===== config.mk =====
export PLATFORM = ihp-sg13g2
export DESIGN_NAME = mlp_result_argmax
export DESIGN_NICKNAME = d
export VERILOG_FILES = /design/src/rtl/mlp_result_argmax.sv
export SDC_FILE = /design/constraint.sdc
export NUM_CORES = 1
export LEC_CHECK = 0
export ABC_AREA = 1
export BUFFER_PORTS_ARGS = -buffer_cell sg13g2_buf_2
export CORE_MARGIN = 30
export CORE_UTILIZATION = 54
export DETAILED_ROUTE_END_ITERATION = 6
export GPL_TIMING_DRIVEN = 0
export HOLD_SLACK_MARGIN = 0.02
export PLACE_DENSITY = 0.76
export SLEW_MARGIN = 10
export SYNTH_ARGS = -nofsm -noshare
export SYNTH_HDL_FRONTEND = slang
export SYNTH_SLANG_ARGS = --single-unit

===== constraint.sdc =====
create_clock -name clk_i -period 4.4 [get_ports clk_i]
set_clock_uncertainty 0.05 [all_clocks]
set_input_delay 0.22 -clock clk_i [delete_from_list [all_inputs] [get_ports clk_i]]
set_output_delay 0.22 -clock clk_i [all_outputs]
set_load 0.05 [all_outputs]

===== src/rtl/mlp_result_argmax.sv =====
`default_nettype none
// ============================================================================
// Module      : mlp_result_argmax
// Description : Snoops the MLP y_buf write stream, keeps a running argmax per
//               image and queues {image, class, score} results in a FIFO.
// Revision    : 1.0 - initial release
// ============================================================================
module mlp_result_argmax #(
    parameter int IN_IMG_NUM       = 10,
    parameter int NUM_CLASS        = 10,
    parameter int Y_BUF_DATA_WIDTH = 32,
    parameter int Y_BUF_ADDR_WIDTH = 32,
    parameter int FIFO_DEPTH       = 4,
    parameter int IMGW             = $clog2(IN_IMG_NUM),
    parameter int CLSW             = $clog2(NUM_CLASS)
) (
    input  logic                        clk_i,
    input  logic                        rst_i,
    input  logic                        start_i,
    input  logic                        y_buf_en_i,
    input  logic                        y_buf_wr_en_i,
    input  logic [Y_BUF_ADDR_WIDTH-1:0] y_buf_addr_i,
    input  logic [Y_BUF_DATA_WIDTH-1:0] y_buf_data_i,
    output logic                        pred_valid_o,
    input  logic                        pred_ready_i,
    output logic [IMGW-1:0]             pred_img_o,
    output logic [CLSW-1:0]             pred_class_o,
    output logic [Y_BUF_DATA_WIDTH-1:0] pred_score_o,
    output logic                        all_done_o,
    output logic                        err_o
);

    localparam int C_TOTAL = IN_IMG_NUM * NUM_CLASS;
    localparam int C_IDXW  = $clog2(C_TOTAL + 1);
    localparam int C_PTRW  = $clog2(FIFO_DEPTH);
    localparam int C_CNTW  = C_PTRW + 1;
    localparam logic [C_IDXW-1:0] C_LAST_IDX = C_IDXW'(C_TOTAL - 1);
    localparam logic [CLSW-1:0]   C_LAST_CLS = CLSW'(NUM_CLASS - 1);
    localparam logic [C_CNTW-1:0] C_FULL     = C_CNTW'(FIFO_DEPTH);

    typedef enum logic [1:0] {
        S_IDLE    = 2'd0,
        S_COLLECT = 2'd1,
        S_DRAIN   = 2'd2,
        S_DONE    = 2'd3
    } state_t;

    state_t r_state, w_state_next;

    logic [C_IDXW-1:0]           r_exp_idx;
    logic [IMGW-1:0]             r_img_cnt;
    logic [CLSW-1:0]             r_cls_cnt;
    logic [Y_BUF_DATA_WIDTH-1:0] r_max;
    logic [CLSW-1:0]             r_argcls;
    logic                        r_err;

    logic [IMGW-1:0]             r_fifo_img   [FIFO_DEPTH];
    logic [CLSW-1:0]             r_fifo_cls   [FIFO_DEPTH];
    logic [Y_BUF_DATA_WIDTH-1:0] r_fifo_score [FIFO_DEPTH];
    logic [C_PTRW-1:0]           r_wr_ptr, r_rd_ptr;
    logic [C_CNTW-1:0]           r_count, w_count_next;

    logic                        w_beat, w_addr_ok, w_collect_beat, w_beat_ok, w_beat_bad;
    logic                        w_arm, w_take_new, w_push_req, w_last_beat;
    logic                        w_pop, w_full, w_push, w_overflow;
    logic [Y_BUF_ADDR_WIDTH-1:0] w_index;
    logic [Y_BUF_DATA_WIDTH-1:0] w_win_score;
    logic [CLSW-1:0]             w_win_cls;

    assign w_beat         = y_buf_en_i & y_buf_wr_en_i;
    assign w_index        = y_buf_addr_i >> 2;
    assign w_addr_ok      = (y_buf_addr_i[1:0] == 2'b00) &&
                            (w_index == Y_BUF_ADDR_WIDTH'(r_exp_idx));
    assign w_collect_beat = (r_state == S_COLLECT) && w_beat;
    assign w_beat_ok      = w_collect_beat && w_addr_ok;
    assign w_beat_bad     = w_collect_beat && !w_addr_ok;
    assign w_arm          = start_i && ((r_state == S_IDLE) || (r_state == S_DONE));

    // Strict greater-than: on a tie the earlier (lower) class keeps the win.
    assign w_take_new  = (r_cls_cnt == '0) || ($signed(y_buf_data_i) > $signed(r_max));
    assign w_win_score = w_take_new ? y_buf_data_i : r_max;
    assign w_win_cls   = w_take_new ? r_cls_cnt : r_argcls;

    assign w_push_req  = w_beat_ok && (r_cls_cnt == C_LAST_CLS);
    assign w_last_beat = w_beat_ok && (r_exp_idx == C_LAST_IDX);

    assign pred_valid_o = (r_count != '0);
    assign w_pop        = pred_valid_o && pred_ready_i;
    assign w_full       = (r_count == C_FULL);
    // A pop on the same edge frees the slot, so a full FIFO can still take a push.
    assign w_push       = w_push_req && (!w_full || w_pop);
    assign w_overflow   = w_push_req && w_full && !w_pop;

    always_comb begin
        w_count_next = r_count;
        if (w_push && !w_pop) begin
            w_count_next = r_count + C_CNTW'(1);
        end else if (!w_push && w_pop) begin
            w_count_next = r_count - C_CNTW'(1);
        end
    end

    always_ff @(posedge clk_i or posedge rst_i) begin
        if (rst_i) begin
            r_state <= S_IDLE;
        end else begin
            r_state <= w_state_next;
        end
    end

    always_comb begin
        w_state_next = r_state;
        case (r_state)
            S_IDLE:    if (start_i) w_state_next = S_COLLECT;
            S_COLLECT: if (w_last_beat) w_state_next = S_DRAIN;
            S_DRAIN:   if (w_count_next == '0) w_state_next = S_DONE;
            S_DONE:    if (start_i) w_state_next = S_COLLECT;
            default:   w_state_next = S_IDLE;
        endcase
    end

    always_ff @(posedge clk_i or posedge rst_i) begin
        if (rst_i) begin
            r_exp_idx <= '0;
            r_img_cnt <= '0;
            r_cls_cnt <= '0;
            r_max     <= '0;
            r_argcls  <= '0;
            r_err     <= 1'b0;
            r_wr_ptr  <= '0;
            r_rd_ptr  <= '0;
            r_count   <= '0;
            for (int i = 0; i < FIFO_DEPTH; i++) begin
                r_fifo_img[i]   <= '0;
                r_fifo_cls[i]   <= '0;
                r_fifo_score[i] <= '0;
            end
        end else if (w_arm) begin
            r_exp_idx <= '0;
            r_img_cnt <= '0;
            r_cls_cnt <= '0;
            r_err     <= 1'b0;
            r_wr_ptr  <= '0;
            r_rd_ptr  <= '0;
            r_count   <= '0;
        end else begin
            if (w_beat_ok) begin
                r_max     <= w_win_score;
                r_argcls  <= w_win_cls;
                r_exp_idx <= r_exp_idx + C_IDXW'(1);
                if (r_cls_cnt == C_LAST_CLS) begin
                    r_cls_cnt <= '0;
                    r_img_cnt <= r_img_cnt + IMGW'(1);
                end else begin
                    r_cls_cnt <= r_cls_cnt + CLSW'(1);
                end
            end
            if (w_beat_bad || w_overflow) begin
                r_err <= 1'b1;
            end
            if (w_push) begin
                r_fifo_img[r_wr_ptr]   <= r_img_cnt;
                r_fifo_cls[r_wr_ptr]   <= w_win_cls;
                r_fifo_score[r_wr_ptr] <= w_win_score;
                r_wr_ptr               <= r_wr_ptr + C_PTRW'(1);
            end
            if (w_pop) begin
                r_rd_ptr <= r_rd_ptr + C_PTRW'(1);
            end
            r_count <= w_count_next;
        end
    end

    assign pred_img_o   = r_fifo_img[r_rd_ptr];
    assign pred_class_o = r_fifo_cls[r_rd_ptr];
    assign pred_score_o = r_fifo_score[r_rd_ptr];
    assign all_done_o   = (r_state == S_DONE);
    assign err_o        = r_err;

endmodule
`default_nettype wire


==> summary.md, run 1 <==
| Metric | Value |
|---|---|
| DRC | `0` |
| Area grow syn2layout | `14.8%` |
| Clk slew on worst S/H paths | `0.03 ns` |
| Minimum period implied by the final worst setup slack | `2.64 ns` |
| Slew headroom | `82.7%` |
| Wirelength, routed | `54700 um` |
| Mean Syn Cell Area | `14.0 um2` |
| Worst stage delay on the critical path | `0.35 ns` |
| CTS Sinks | `221` |
| Max IR drop VDD | `12.3 mV` |
| Drt first pass iters | `5` |
| PwrDens | `221 nW/um2` |
| Worst EP arrival | `2.78 ns` |
| Final Net Count | `1930` |
| Core Area | `40600 um2` |
| Num CTS Buffers | `33` |
| Share of cells above drive strength 1 | `14.4%` |
| Top FF cell, synth | `dfrbpq_1` |
| Final Hold Fails | `0` |
| Gate Count Post-Synth | `1593` |
| Buffers on Ports | `112` |
| Well Taps | `0` |
| Final setup TNS | `0 ns` |
| Most frequent cells in the layout | `nand2_1, dfrbpq_1, nand3_1` |
| Cells along the critical path | `xor2_1, nor2_1, nand2_1, nor2_2, nand3_1, nor3_2, inv_4, nor2_2, inv_2, nor2_2, buf_8, buf_1, inv_8, buf_1, buf_4, buf_1, nand2_1, nand2_1` |
| Initial antenna violation count | `0` |
| Final slew viol count | `0` |
| DR vias | `11700` |
| Top post-synthesis cells by area | `dfrbpq_1, nand2_1, nand3_1` |
| Crit start category | `flip-flop` |
| Post-DP HPWL | `42800 um` |
| Vias in the first global route | `11600` |
| Max-Cap Viols | `0` |
| WL/cell | `29.4 um` |
| Post-CTS Resized | `0` |
| Global-route wire length before repair | `82400 um` |
| Sequential area share after synthesis | `48.6%` |
| Largest net degree at the start of global routing | `9` |
| Static leakage | `1070 nW` |
| Fmax | `378 MHz` |
| Crit Path Max Fanout | `8` |
| Post-CTS Setup Bufs | `0` |
| Initial core utilization | `54.9%` |
| Final Core Density | `63.0%` |
| Diode count | `0` |
| Final period util | `60.1%` |
| Overflow after GRT | `0` |
| Fillers | `2128` |
| H-tree levels | `2` |
| CP required | `4.54 ns` |
| Gr usage total | `10.2%` |
| Cell taking the most area after synthesis | `dfrbpq_1` |
| TritonCTS clock tree | `done` |
| Footprint of the multi-input gates | `9530 um2` |
| Hold buffer count at cts | `0` |
| Post-Syn Area | `22300 um2` |
| Seq. cell area | `10800 um2` |
| Unrepaired setup endpoints after global routing | `false` |
| Post-route ant nets | `0` |
| Clk root buf | `buf_8` |
| Commonest non-fill, non-tap cell in the layout | `nand2_1` |
| Path category of the worst min-delay check | `in -> reg` |
| Starting DRT DRC Count | `709` |
| Die W | `263 um` |
| Synth cell types | `32` |
| Post-synth top area share | `48.6%` |
| Die Footprint | `69200 um2` |
| Synthesized flop and latch total | `221` |
| CP endpoint kind | `flip-flop` |
| Num ports | `113` |
| Post-route cell area | `25600 um2` |
| Status | `finished clean` |
| # setup viols final | `0` |
| Net Count, Synth | `1663` |
| Setup CP Type | `reg -> reg` |
| Warnings, synthesis | `1` |
| Max-fanout violation count | `0` |
| Final GP Congestion | `0.558` |
| Worst-skew pair later-pin latency | `0.31 ns` |
| Clock tree buffer depth | `3` |
| Placed cell area | `24200 um2` |
| Die Y | `263 um` |
| Post-DR vias/cell | `6.32` |
| Worst Tran Pin Value | `0.434 ns` |
| Row count | `53` |
| Slowest-stage cell, CP | `buf_1` |
==> area by class of cell <==
| cell class | count | area share, % |
|---|---|---|
| buffer | 115 | 5.08 |
| multi-input combinational | 1149 | 37.3 |
| clock buffer | 34 | 5.52 |
| timing repair buffer | 232 | 7.38 |
| inverter | 108 | 2.44 |
| sequential | 221 | 42.3 |
==> flip-flops by register name, indices dropped and copies added, names as in the netlist <==
register / flops
err_o: 1
r_argcls: 4
r_cls_cnt: 4
r_count: 3
r_exp_idx: 7
r_fifo_cls: 16
r_fifo_img: 16
r_fifo_score: 128
r_img_cnt: 4
r_max: 32
r_rd_ptr: 2
r_state: 2
r_wr_ptr: 2
==> kinds of logic after synthesis <==
kind of cell	count (synthesis)	share of synthesized area, %
and+or+nand+nor	960	34.4
buffers and inverters	223	8.64
DFF	221	48.6
AOI/OAI and AO/OA	179	7.71
xor gates and xnor gates	10	0.651
==> where the power goes <==
| group | internal (mW) | switching [mW] | total, mW |
|---|---|---|---|
| logic | 0.371 | 0.908 | 1.28 |
| registers | 2.77 | 0.0145 | 2.78 |
| clock network | 1.02 | 0.585 | 1.60 |
| total | 4.16 | 1.51 | 5.66 |
==> critical path, delay by kind of cell (launching register included) <==
family | cells | cell delay, ns
XOR/XNOR | 1 | 0.11
flip-flops | 1 | 0.21
AND/OR/NAND/NOR | 9 | 0.97
buffers and inverters | 8 | 1.18
==> per-layer routing <==
metal   global-route usage (%)  vias up  wire length (um)
Metal5                   0.110        -               182
Metal4                   0.360        9              2740
Metal3                    16.5      399             25000
Metal2                    24.5     5488             26800
Metal1                       -     5851                 -
==> worst paths after layout <==
path,slack (ns),cells after the start,to,start
min in group asynchronous,0.55,4,r_max[7],rst_i
worst min-delay path,0.12,4,err_o,pred_ready_i
worst min register to register,0.24,2,r_fifo_img[6],r_fifo_img[6]
worst max-delay path,1.76,18,r_fifo_score[8],r_exp_idx[3]
max in group asynchronous,3.01,7,r_fifo_score[11],rst_i
worst max register to register,1.76,18,r_fifo_score[8],r_exp_idx[3]
==> Yosys cell counts, types with 2 or more instances <==
cell and instances:
o21ai_1 24, and2_1 2, dfrbpq_1 221, buf_1 53, a21oi_1 106, nor2_2 5
nand4_1 5, inv_2 3, nand3b_1 2, a22oi_1 47, buf_4 13, nor2b_2 2
buf_8 12, inv_8 2, nor3_2 3, nand2_1 559, nor2b_1 6, a221oi_1 2
xor2_1 3, buf_2 34, nor2_1 89, inv_1 102, nand2_2 42, xnor2_1 7
nand2b_1 6, nand3_1 219, buf_16 3, nor3_1 17
==> stage by stage <==
step	setup slack, ns	hold WS, ns	total power, mW	instances
floorplan	0.181	0.218	3.64	1593
global placement	-1.47	0.229	4.01	1705
detailed placement	1.70	0.233	4.07	1825
CTS	1.78	0.117	5.65	1859
global route	1.61	0.128	5.83	1859
finish	1.76	0.125	5.66	1859
(Power assumes the default switching activity.)
==> inputs of run 2 (changes only) <==
==> constraint.sdc (replaced) <==
create_clock -name clk_i -period 2.3 [get_ports clk_i]
set_clock_uncertainty 0.05 [all_clocks]
set_input_delay 0.115 -clock clk_i [delete_from_list [all_inputs] [get_ports clk_i]]
set_output_delay 0.115 -clock clk_i [all_outputs]
set_load 0.05 [all_outputs]
==> summary.md, run 2 (synthesized netlist as in run 1, its figures left out) <==
| Metric | Value |
|---|---|
| Fmax | `467 MHz (+23%)` |
| Global-route wire length before repair | `83100 um (+0.91%)` |
| Top reg by flops | `r_fifo_score` |
| TritonCTS clock tree | `done` |
| Setup WS pre-CTS | `-0.264 ns (-1.97 ns)` |
| CP endpoint kind | `flip-flop` |
| Row count | `53 (unchanged)` |
| Reg-to-reg slack, setup | `0.16 ns (-1.60 ns)` |
| Most frequent cells in the layout | `nand2_1, dfrbpq_1, nand3_1` |
| Drt first pass iters | `5 (unchanged)` |
| Well Taps | `0 (unchanged)` |
| WL/cell | `29.6 um (+0.37%)` |
| Status | `finished clean` |
| Core Area | `40600 um2 (unchanged)` |
| Static leakage | `1060 nW (-1.1%)` |
| Reg-to-reg startpoint | `r_exp_idx[3]` |
| Vias in the first global route | `11600 (+0.23%)` |
| Die Y | `263 um (unchanged)` |
| DR vias | `11700 (-0.14%)` |
| Placed cell area | `24200 um2 (about the same)` |
| Final setup TNS | `0 ns (unchanged)` |
| Max-fanout violation count | `0 (unchanged)` |
| Diode count | `0 (unchanged)` |
| Initial antenna violation count | `0 (unchanged)` |
| Initial core utilization | `54.9% (unchanged)` |
| Clk slew on worst S/H paths | `0.03 ns (about the same)` |
| PwrDens | `423 nW/um2 (+91%)` |
| CP required | `2.44 ns (-2.10 ns)` |
| Crit start category | `flip-flop` |
| Fin cells | `1863 (+0.22%)` |
| Num CTS Buffers | `33 (unchanged)` |
| Share of cells above drive strength 1 | `15.5% (+1.1 points)` |
| Commonest non-fill, non-tap cell in the layout | `nand2_1` |
| Die W | `263 um (unchanged)` |
| Final Core Density | `63.3% (+0.29 points)` |
| Final Hold Fails | `0 (unchanged)` |
| Overflow after GRT | `0 (unchanged)` |
| Max-Cap Viols | `0 (unchanged)` |
| # setup viols final | `0 (unchanged)` |
| Buffers on Ports | `112 (unchanged)` |
| Die Footprint | `69200 um2 (unchanged)` |
| Worst reg2reg path endpoint | `r_fifo_score[35]` |
| Worst EP arrival | `2.28 ns (-0.50 ns)` |
| Final period util | `93.1% (+33 points)` |
| Worst Tran Pin Value | `0.281 ns (-0.153 ns)` |
| Biggest regs | `r_fifo_score: 128 flops, r_max: 32 flops` |
| Final hold slack | `0.0415 ns (-0.0833 ns)` |
| Number of cells on the worst reg-to-reg path | `14 (-4)` |
| Final Net Count | `1934 (+0.21%)` |
| CTS Sinks | `221 (unchanged)` |
| DP Cell Count | `1826 (+0.055%)` |
| Hold path depth | `4 (unchanged)` |
| Post-route ant nets | `0 (unchanged)` |
| Clock tree buffer depth | `3 (unchanged)` |
| Gr usage total | `10.3% (+0.085 points)` |
| Unrepaired setup endpoints after global routing | `false` |
| DRC | `0 (unchanged)` |
| Max reg flops | `128 (unchanged)` |
| Slew headroom | `88.8% (+6.1 points)` |
| Final slew viol count | `0 (unchanged)` |
| HP Start | `pred_ready_i` |
| Hold buffer count at cts | `0 (unchanged)` |
| Setup WS post-layout | `0.159 ns (-1.60 ns)` |
| Crit Path Max Fanout | `8 (unchanged)` |
| Largest net degree at the start of global routing | `9 (unchanged)` |
| Clk root buf | `buf_8` |
| Tot Pwr | `10.9 mW (+92%)` |
| Post-route cell area | `25700 um2 (+0.45%)` |
| Post-DP HPWL | `42700 um (-0.37%)` |
| Path category of the worst min-delay check | `in -> reg` |
| Max IR drop VDD | `11.0 mV (-10%)` |
| Area grow syn2layout | `15.3%` |
| Minimum period implied by the final worst setup slack | `2.14 ns (-0.502 ns)` |
| Setup CP Type | `reg -> reg` |
| Worst hold endpoint | `err_o` |
| Post-DR vias/cell | `6.30 (-0.36%)` |
| Worst-skew pair later-pin latency | `0.31 ns (about the same)` |
| Num ports | `113 (unchanged)` |
| Final GP Congestion | `0.555 (-0.47%)` |
| H-tree levels | `2 (unchanged)` |
| Wirelength, routed | `55100 um (+0.58%)` |
| Starting DRT DRC Count | `717 (+1.1%)` |
run 2: layout make-up:
class	count	area, um2
sequential	221	10800
fill	2138	14900
clock buffer	34	1410
buffer	115	1300
timing repair buffer	236	1970
inverter	108	626
multi-input combinational	1149	9560
run 2: timing repair:
item | CTS | global route
gates resized for setup | 7 | 16
pin swaps | 2 | 4
setup buffers | 2 | 1
endpoints found under the setup margin | 157 | 159
run 2: worst max path at each step:
stage                                  end  depth (start not counted)  slack (ns)         start
after global routing       r_fifo_score[0]                         18        0.01  r_exp_idx[3]
after global placement     r_fifo_score[9]                          2       -0.91         rst_i
after detailed placement  r_fifo_score[12]                         18       -0.26  r_exp_idx[3]
final                     r_fifo_score[35]                         14        0.16  r_exp_idx[3]
after floorplan                      err_o                          1        0.03         rst_i
after CTS                   r_fifo_cls[11]                         18        0.03  r_exp_idx[3]
run 2: where the power goes:
part	switching (mW)	internal (mW)
clock network	1.12	1.95
logic	1.75	0.723
registers	0.0291	5.29
total	2.89	7.97
run 2: worst max-delay path, cell delays in order, from the launching register on:
cell and delay, ns:
dfrbpq_1 0.20, xor2_1 0.12, nor2_1 0.08, nand2_1 0.08, nor2_2 0.08, nand3_1 0.15
nor3_2 0.16, inv_4 0.05, nor3_1 0.10, buf_2 0.12, buf_1 0.23, buf_2 0.18
buf_1 0.22, nand3_1 0.15, nand2_1 0.05
run 2: routing by layer:
layer	GRT usage [%]	routed length (um)
Metal5	0.0449	187
Metal2	24.8	27000
Metal3	16.8	25100
Metal4	0.273	2780
==> inputs of run 3 (changes only) <==
--- a/config.mk
+++ b/config.mk
@@ -8,11 +8,11 @@
 export ABC_AREA = 1
 export BUFFER_PORTS_ARGS = -buffer_cell sg13g2_buf_2
 export CORE_MARGIN = 30
-export CORE_UTILIZATION = 54
+export CORE_UTILIZATION = 60
 export DETAILED_ROUTE_END_ITERATION = 6
 export GPL_TIMING_DRIVEN = 0
 export HOLD_SLACK_MARGIN = 0.02
-export PLACE_DENSITY = 0.76
+export PLACE_DENSITY = 0.8
 export SLEW_MARGIN = 10
 export SYNTH_ARGS = -nofsm -noshare
 export SYNTH_HDL_FRONTEND = slang
==> constraint.sdc (replaced) <==
create_clock -name clk_i -period 2.1 [get_ports clk_i]
set_clock_uncertainty 0.05 [all_clocks]
set_input_delay 0.105 -clock clk_i [delete_from_list [all_inputs] [get_ports clk_i]]
set_output_delay 0.105 -clock clk_i [all_outputs]
set_load 0.05 [all_outputs]
==> summary.md, run 3 (synthesized netlist as in run 1, its figures left out) <==
| Metric | Value |
|---|---|
| Die Footprint | `63900 um2 (-7.8%)` |
| Final Hold Fails | `0 (unchanged)` |
| Die Y | `253 um (-4.0%)` |
| Wirelength, routed | `54700 um (-0.56%)` |
| Post-route cell area | `25900 um2 (+0.79%)` |
| DP Cell Count | `1825 (-0.055%)` |
| Status | `finished clean` |
| Fin cells | `1871 (+0.43%)` |
| Fmax | `505 MHz (+8.2%)` |
| Clk root buf | `buf_8` |
| Metal2 wire length | `27100 um (+0.38%)` |
| Final Net Count | `1942 (+0.41%)` |
| Max-fanout violation count | `0 (unchanged)` |
| Starting DRT DRC Count | `831 (+16%)` |
| Most frequent cells in the layout | `nand2_1, nand3_1, dfrbpq_1` |
| Well Taps | `0 (unchanged)` |
| DR vias | `11900 (+1.5%)` |
| Commonest non-fill, non-tap cell in the layout | `nand2_1` |
| Largest net degree at the start of global routing | `9 (unchanged)` |
| Cell mode on critical path | `nand2_2` |
| Static leakage | `807 nW (-24%)` |
| Final GP Congestion | `0.530 (-4.5%)` |
| Post-DR vias/cell | `6.37 (+1.1%)` |
| Share of cells above drive strength 1 | `17.0% (+1.5 points)` |
| Post-route ant nets | `0 (unchanged)` |
| Num ports | `113 (unchanged)` |
| Final setup TNS | `0 ns (unchanged)` |
| Gr usage total | `11.0% (+0.68 points)` |
| Number of cells on the worst reg-to-reg path | `18 (+4)` |
| Cells along the critical path | `xor2_1, nor3_2, nand2b_1, buf_1, nor2_1, nand2b_1, nor2_1, a22oi_1, nand2_2, buf_8, buf_4, nand2_2, buf_8, buf_16, buf_4, nand2_2, nand3_1, nand2_1` |
| Slew headroom | `89.0% (+0.16 points)` |
| CP endpoint kind | `flip-flop` |
| PwrDens | `460 nW/um2 (+8.8%)` |
| Metal4 Use GR | `0.420% (+0.15 points)` |
| HP Start | `y_buf_data_i[16]` |
| Initial core utilization | `61.3% (+6.3 points)` |
| Crit start category | `flip-flop` |
| WL Metal4 | `3400 um (+23%)` |
| Top reg by flops | `r_fifo_score` |
| DRC | `0 (unchanged)` |
| Final period util | `94.2% (+1.2 points)` |
| Vias in the first global route | `11700 (+0.78%)` |
| # setup viols final | `0 (unchanged)` |
| Metal2 Usage GRT | `26.9% (+2.1 points)` |
| Initial antenna violation count | `0 (unchanged)` |
| Max-Cap Viols | `0 (unchanged)` |
| Path category of the worst min-delay check | `in -> reg` |
| Area grow syn2layout | `16.2%` |
| Cell family with most CP delay | `simple AND/OR/NAND/NOR gates` |
| WL/cell | `29.3 um (-0.98%)` |
| Footprint of the multi-input gates | `9590 um2 (+0.28%)` |
| Slowest-stage cell, CP | `dfrbpq_1` |
| Worst Tran Pin Value | `0.277 ns (-0.00413 ns)` |
| Max reg flops | `128 (unchanged)` |
| Setup CP Type | `reg -> reg` |
| Overflow after GRT | `0 (unchanged)` |
| Global-route wire length before repair | `83100 um (about the same)` |
| Crit path capture | `r_max[27]` |
| Minimum period implied by the final worst setup slack | `1.98 ns (-0.162 ns)` |
| Drt first pass iters | `5 (unchanged)` |
| Biggest regs | `r_fifo_score: 128 flops, r_max: 32 flops` |
| CP required | `2.23 ns (-0.21 ns)` |
| Reg-to-reg startpoint | `r_max[30]` |
| Worst EP arrival | `2.11 ns (-0.17 ns)` |
| Crit Path Max Fanout | `8 (unchanged)` |
| Reg-to-reg slack, setup | `0.12 ns (-0.04 ns)` |
| Buffers on Ports | `112 (unchanged)` |
| Clock tree buffer depth | `3 (unchanged)` |
| Clk slew on worst S/H paths | `0.03 ns (about the same)` |
| Worst-skew pair later-pin latency | `0.30 ns (about the same)` |
| CTS Sinks | `221 (unchanged)` |
| Core Area | `36400 um2 (-10%)` |
| Buffer and inverter count on the worst path | `6 (+1)` |
| Metal3 Use GR | `17.5% (+0.72 points)` |
| Seq. cell area | `10800 um2 (about the same)` |
| Row count | `50 (-5.7%)` |
| Critical Path Stages | `18 (+4)` |
| Max IR drop VDD | `13.5 mV (+23%)` |
| Worst stage delay on the critical path | `0.20 ns (-0.03 ns)` |
| Fillers | `1713 (-20%)` |
| Die W | `253 um (-4.0%)` |
| Diode count | `0 (unchanged)` |
| WL Metal3 | `24200 um (-3.7%)` |
| Num CTS Buffers | `33 (unchanged)` |
| GRT busiest layer | `Metal2` |
| Post-DP HPWL | `42200 um (-1.2%)` |
| Final slew viol count | `0 (unchanged)` |
| Worst setup startpoint | `r_max[30]` |
| H-tree levels | `2 (unchanged)` |
| Worst reg2reg path endpoint | `r_max[27]` |
| Placed cell area | `24200 um2 (about the same)` |
| TritonCTS clock tree | `done` |
## run 3: cell types whose count changed in the layout (fill, tap and decap cells not counted), moves of 2 or more
cell           change
buf_4              +7
nor2_1             -2
dlygate4sd3_1      +2
nand2_1            -2
buf_1             -15
dfrbpq_1           -2
nand2_2            +2
dfrbpq_2           +2
buf_2             +13
nor2_2             +2
## run 3: power by group
| group | total [mW] | internal, mW | switching (mW) |
|---|---|---|---|
| Clock | 3.35 | 2.14 | 1.22 |
| Sequential | 5.83 | 5.80 | 0.0313 |
| Combinational | 2.73 | 0.812 | 1.92 |
| Total | 11.9 | 8.74 | 3.17 |
## run 3: final cells by class
cell class / instances / area share (%)
buffer: 115 / 5.02
clock buffer: 34 / 5.45
inverter: 108 / 2.44
multi-input combinational: 1149 / 37.0
sequential: 221 / 41.8
timing repair buffer: 244 / 8.26
## run 3: worst reg2reg max path, stage delays in order (launching register included)
cell	delay (ns)
dfrbpq_1	0.20
xor2_1	0.12
nor3_2	0.11
nand2b_1	0.11
buf_1	0.10
nor2_1	0.06
nand2b_1	0.06
nor2_1	0.08
a22oi_1	0.10
nand2_2	0.07
buf_8	0.08
buf_4	0.11
nand2_2	0.06
buf_8	0.11
buf_16	0.08
buf_4	0.11
nand2_2	0.07
nand3_1	0.11
nand2_1	0.06
## run 3: how the worst min path moves through the flow
stage,to,slack [ns],depth (start not counted)
global route,r_fifo_score[8],0.04,5
detailed placement,r_fifo_img[14],0.23,2
global placement,r_fifo_img[7],0.23,2
CTS,r_fifo_score[8],0.04,5
finish,r_fifo_score[16],0.06,5
floorplan,r_fifo_img[12],0.22,2
## run 3: per-layer routing
metal	share of wire, %	up-vias
Metal2	49	5529
Metal5	0.14	-
Metal4	6.2	15
Metal3	44	487
Metal1	-	5878
## run 3: stage by stage
stage	util (%)	setup slack (ns)	power [mW]	hold WS, ns
after floorplan	-	0.610	7.57	0.218
after global placement	64.1	0.153	8.32	0.228
after detailed placement	66.5	-0.477	8.52	0.232
after CTS	70.7	0.00135	11.8	0.0439
after global routing	71.2	-0.00483	12.3	0.0450
final	71.2	0.121	11.9	0.0649
## run 3: what timing repair did
| action | CTS | global route |
|---|---|---|
| pin swaps | 4 | 11 |
| gates resized for setup | 19 | 43 |
| hold buffers | 2 | 0 |
| setup endpoints to repair | 191 | 193 |
| gates cloned | 0 | 0 |
| endpoints found under the hold margin | 2 | 0 |
| setup buffers | 4 | 6 |
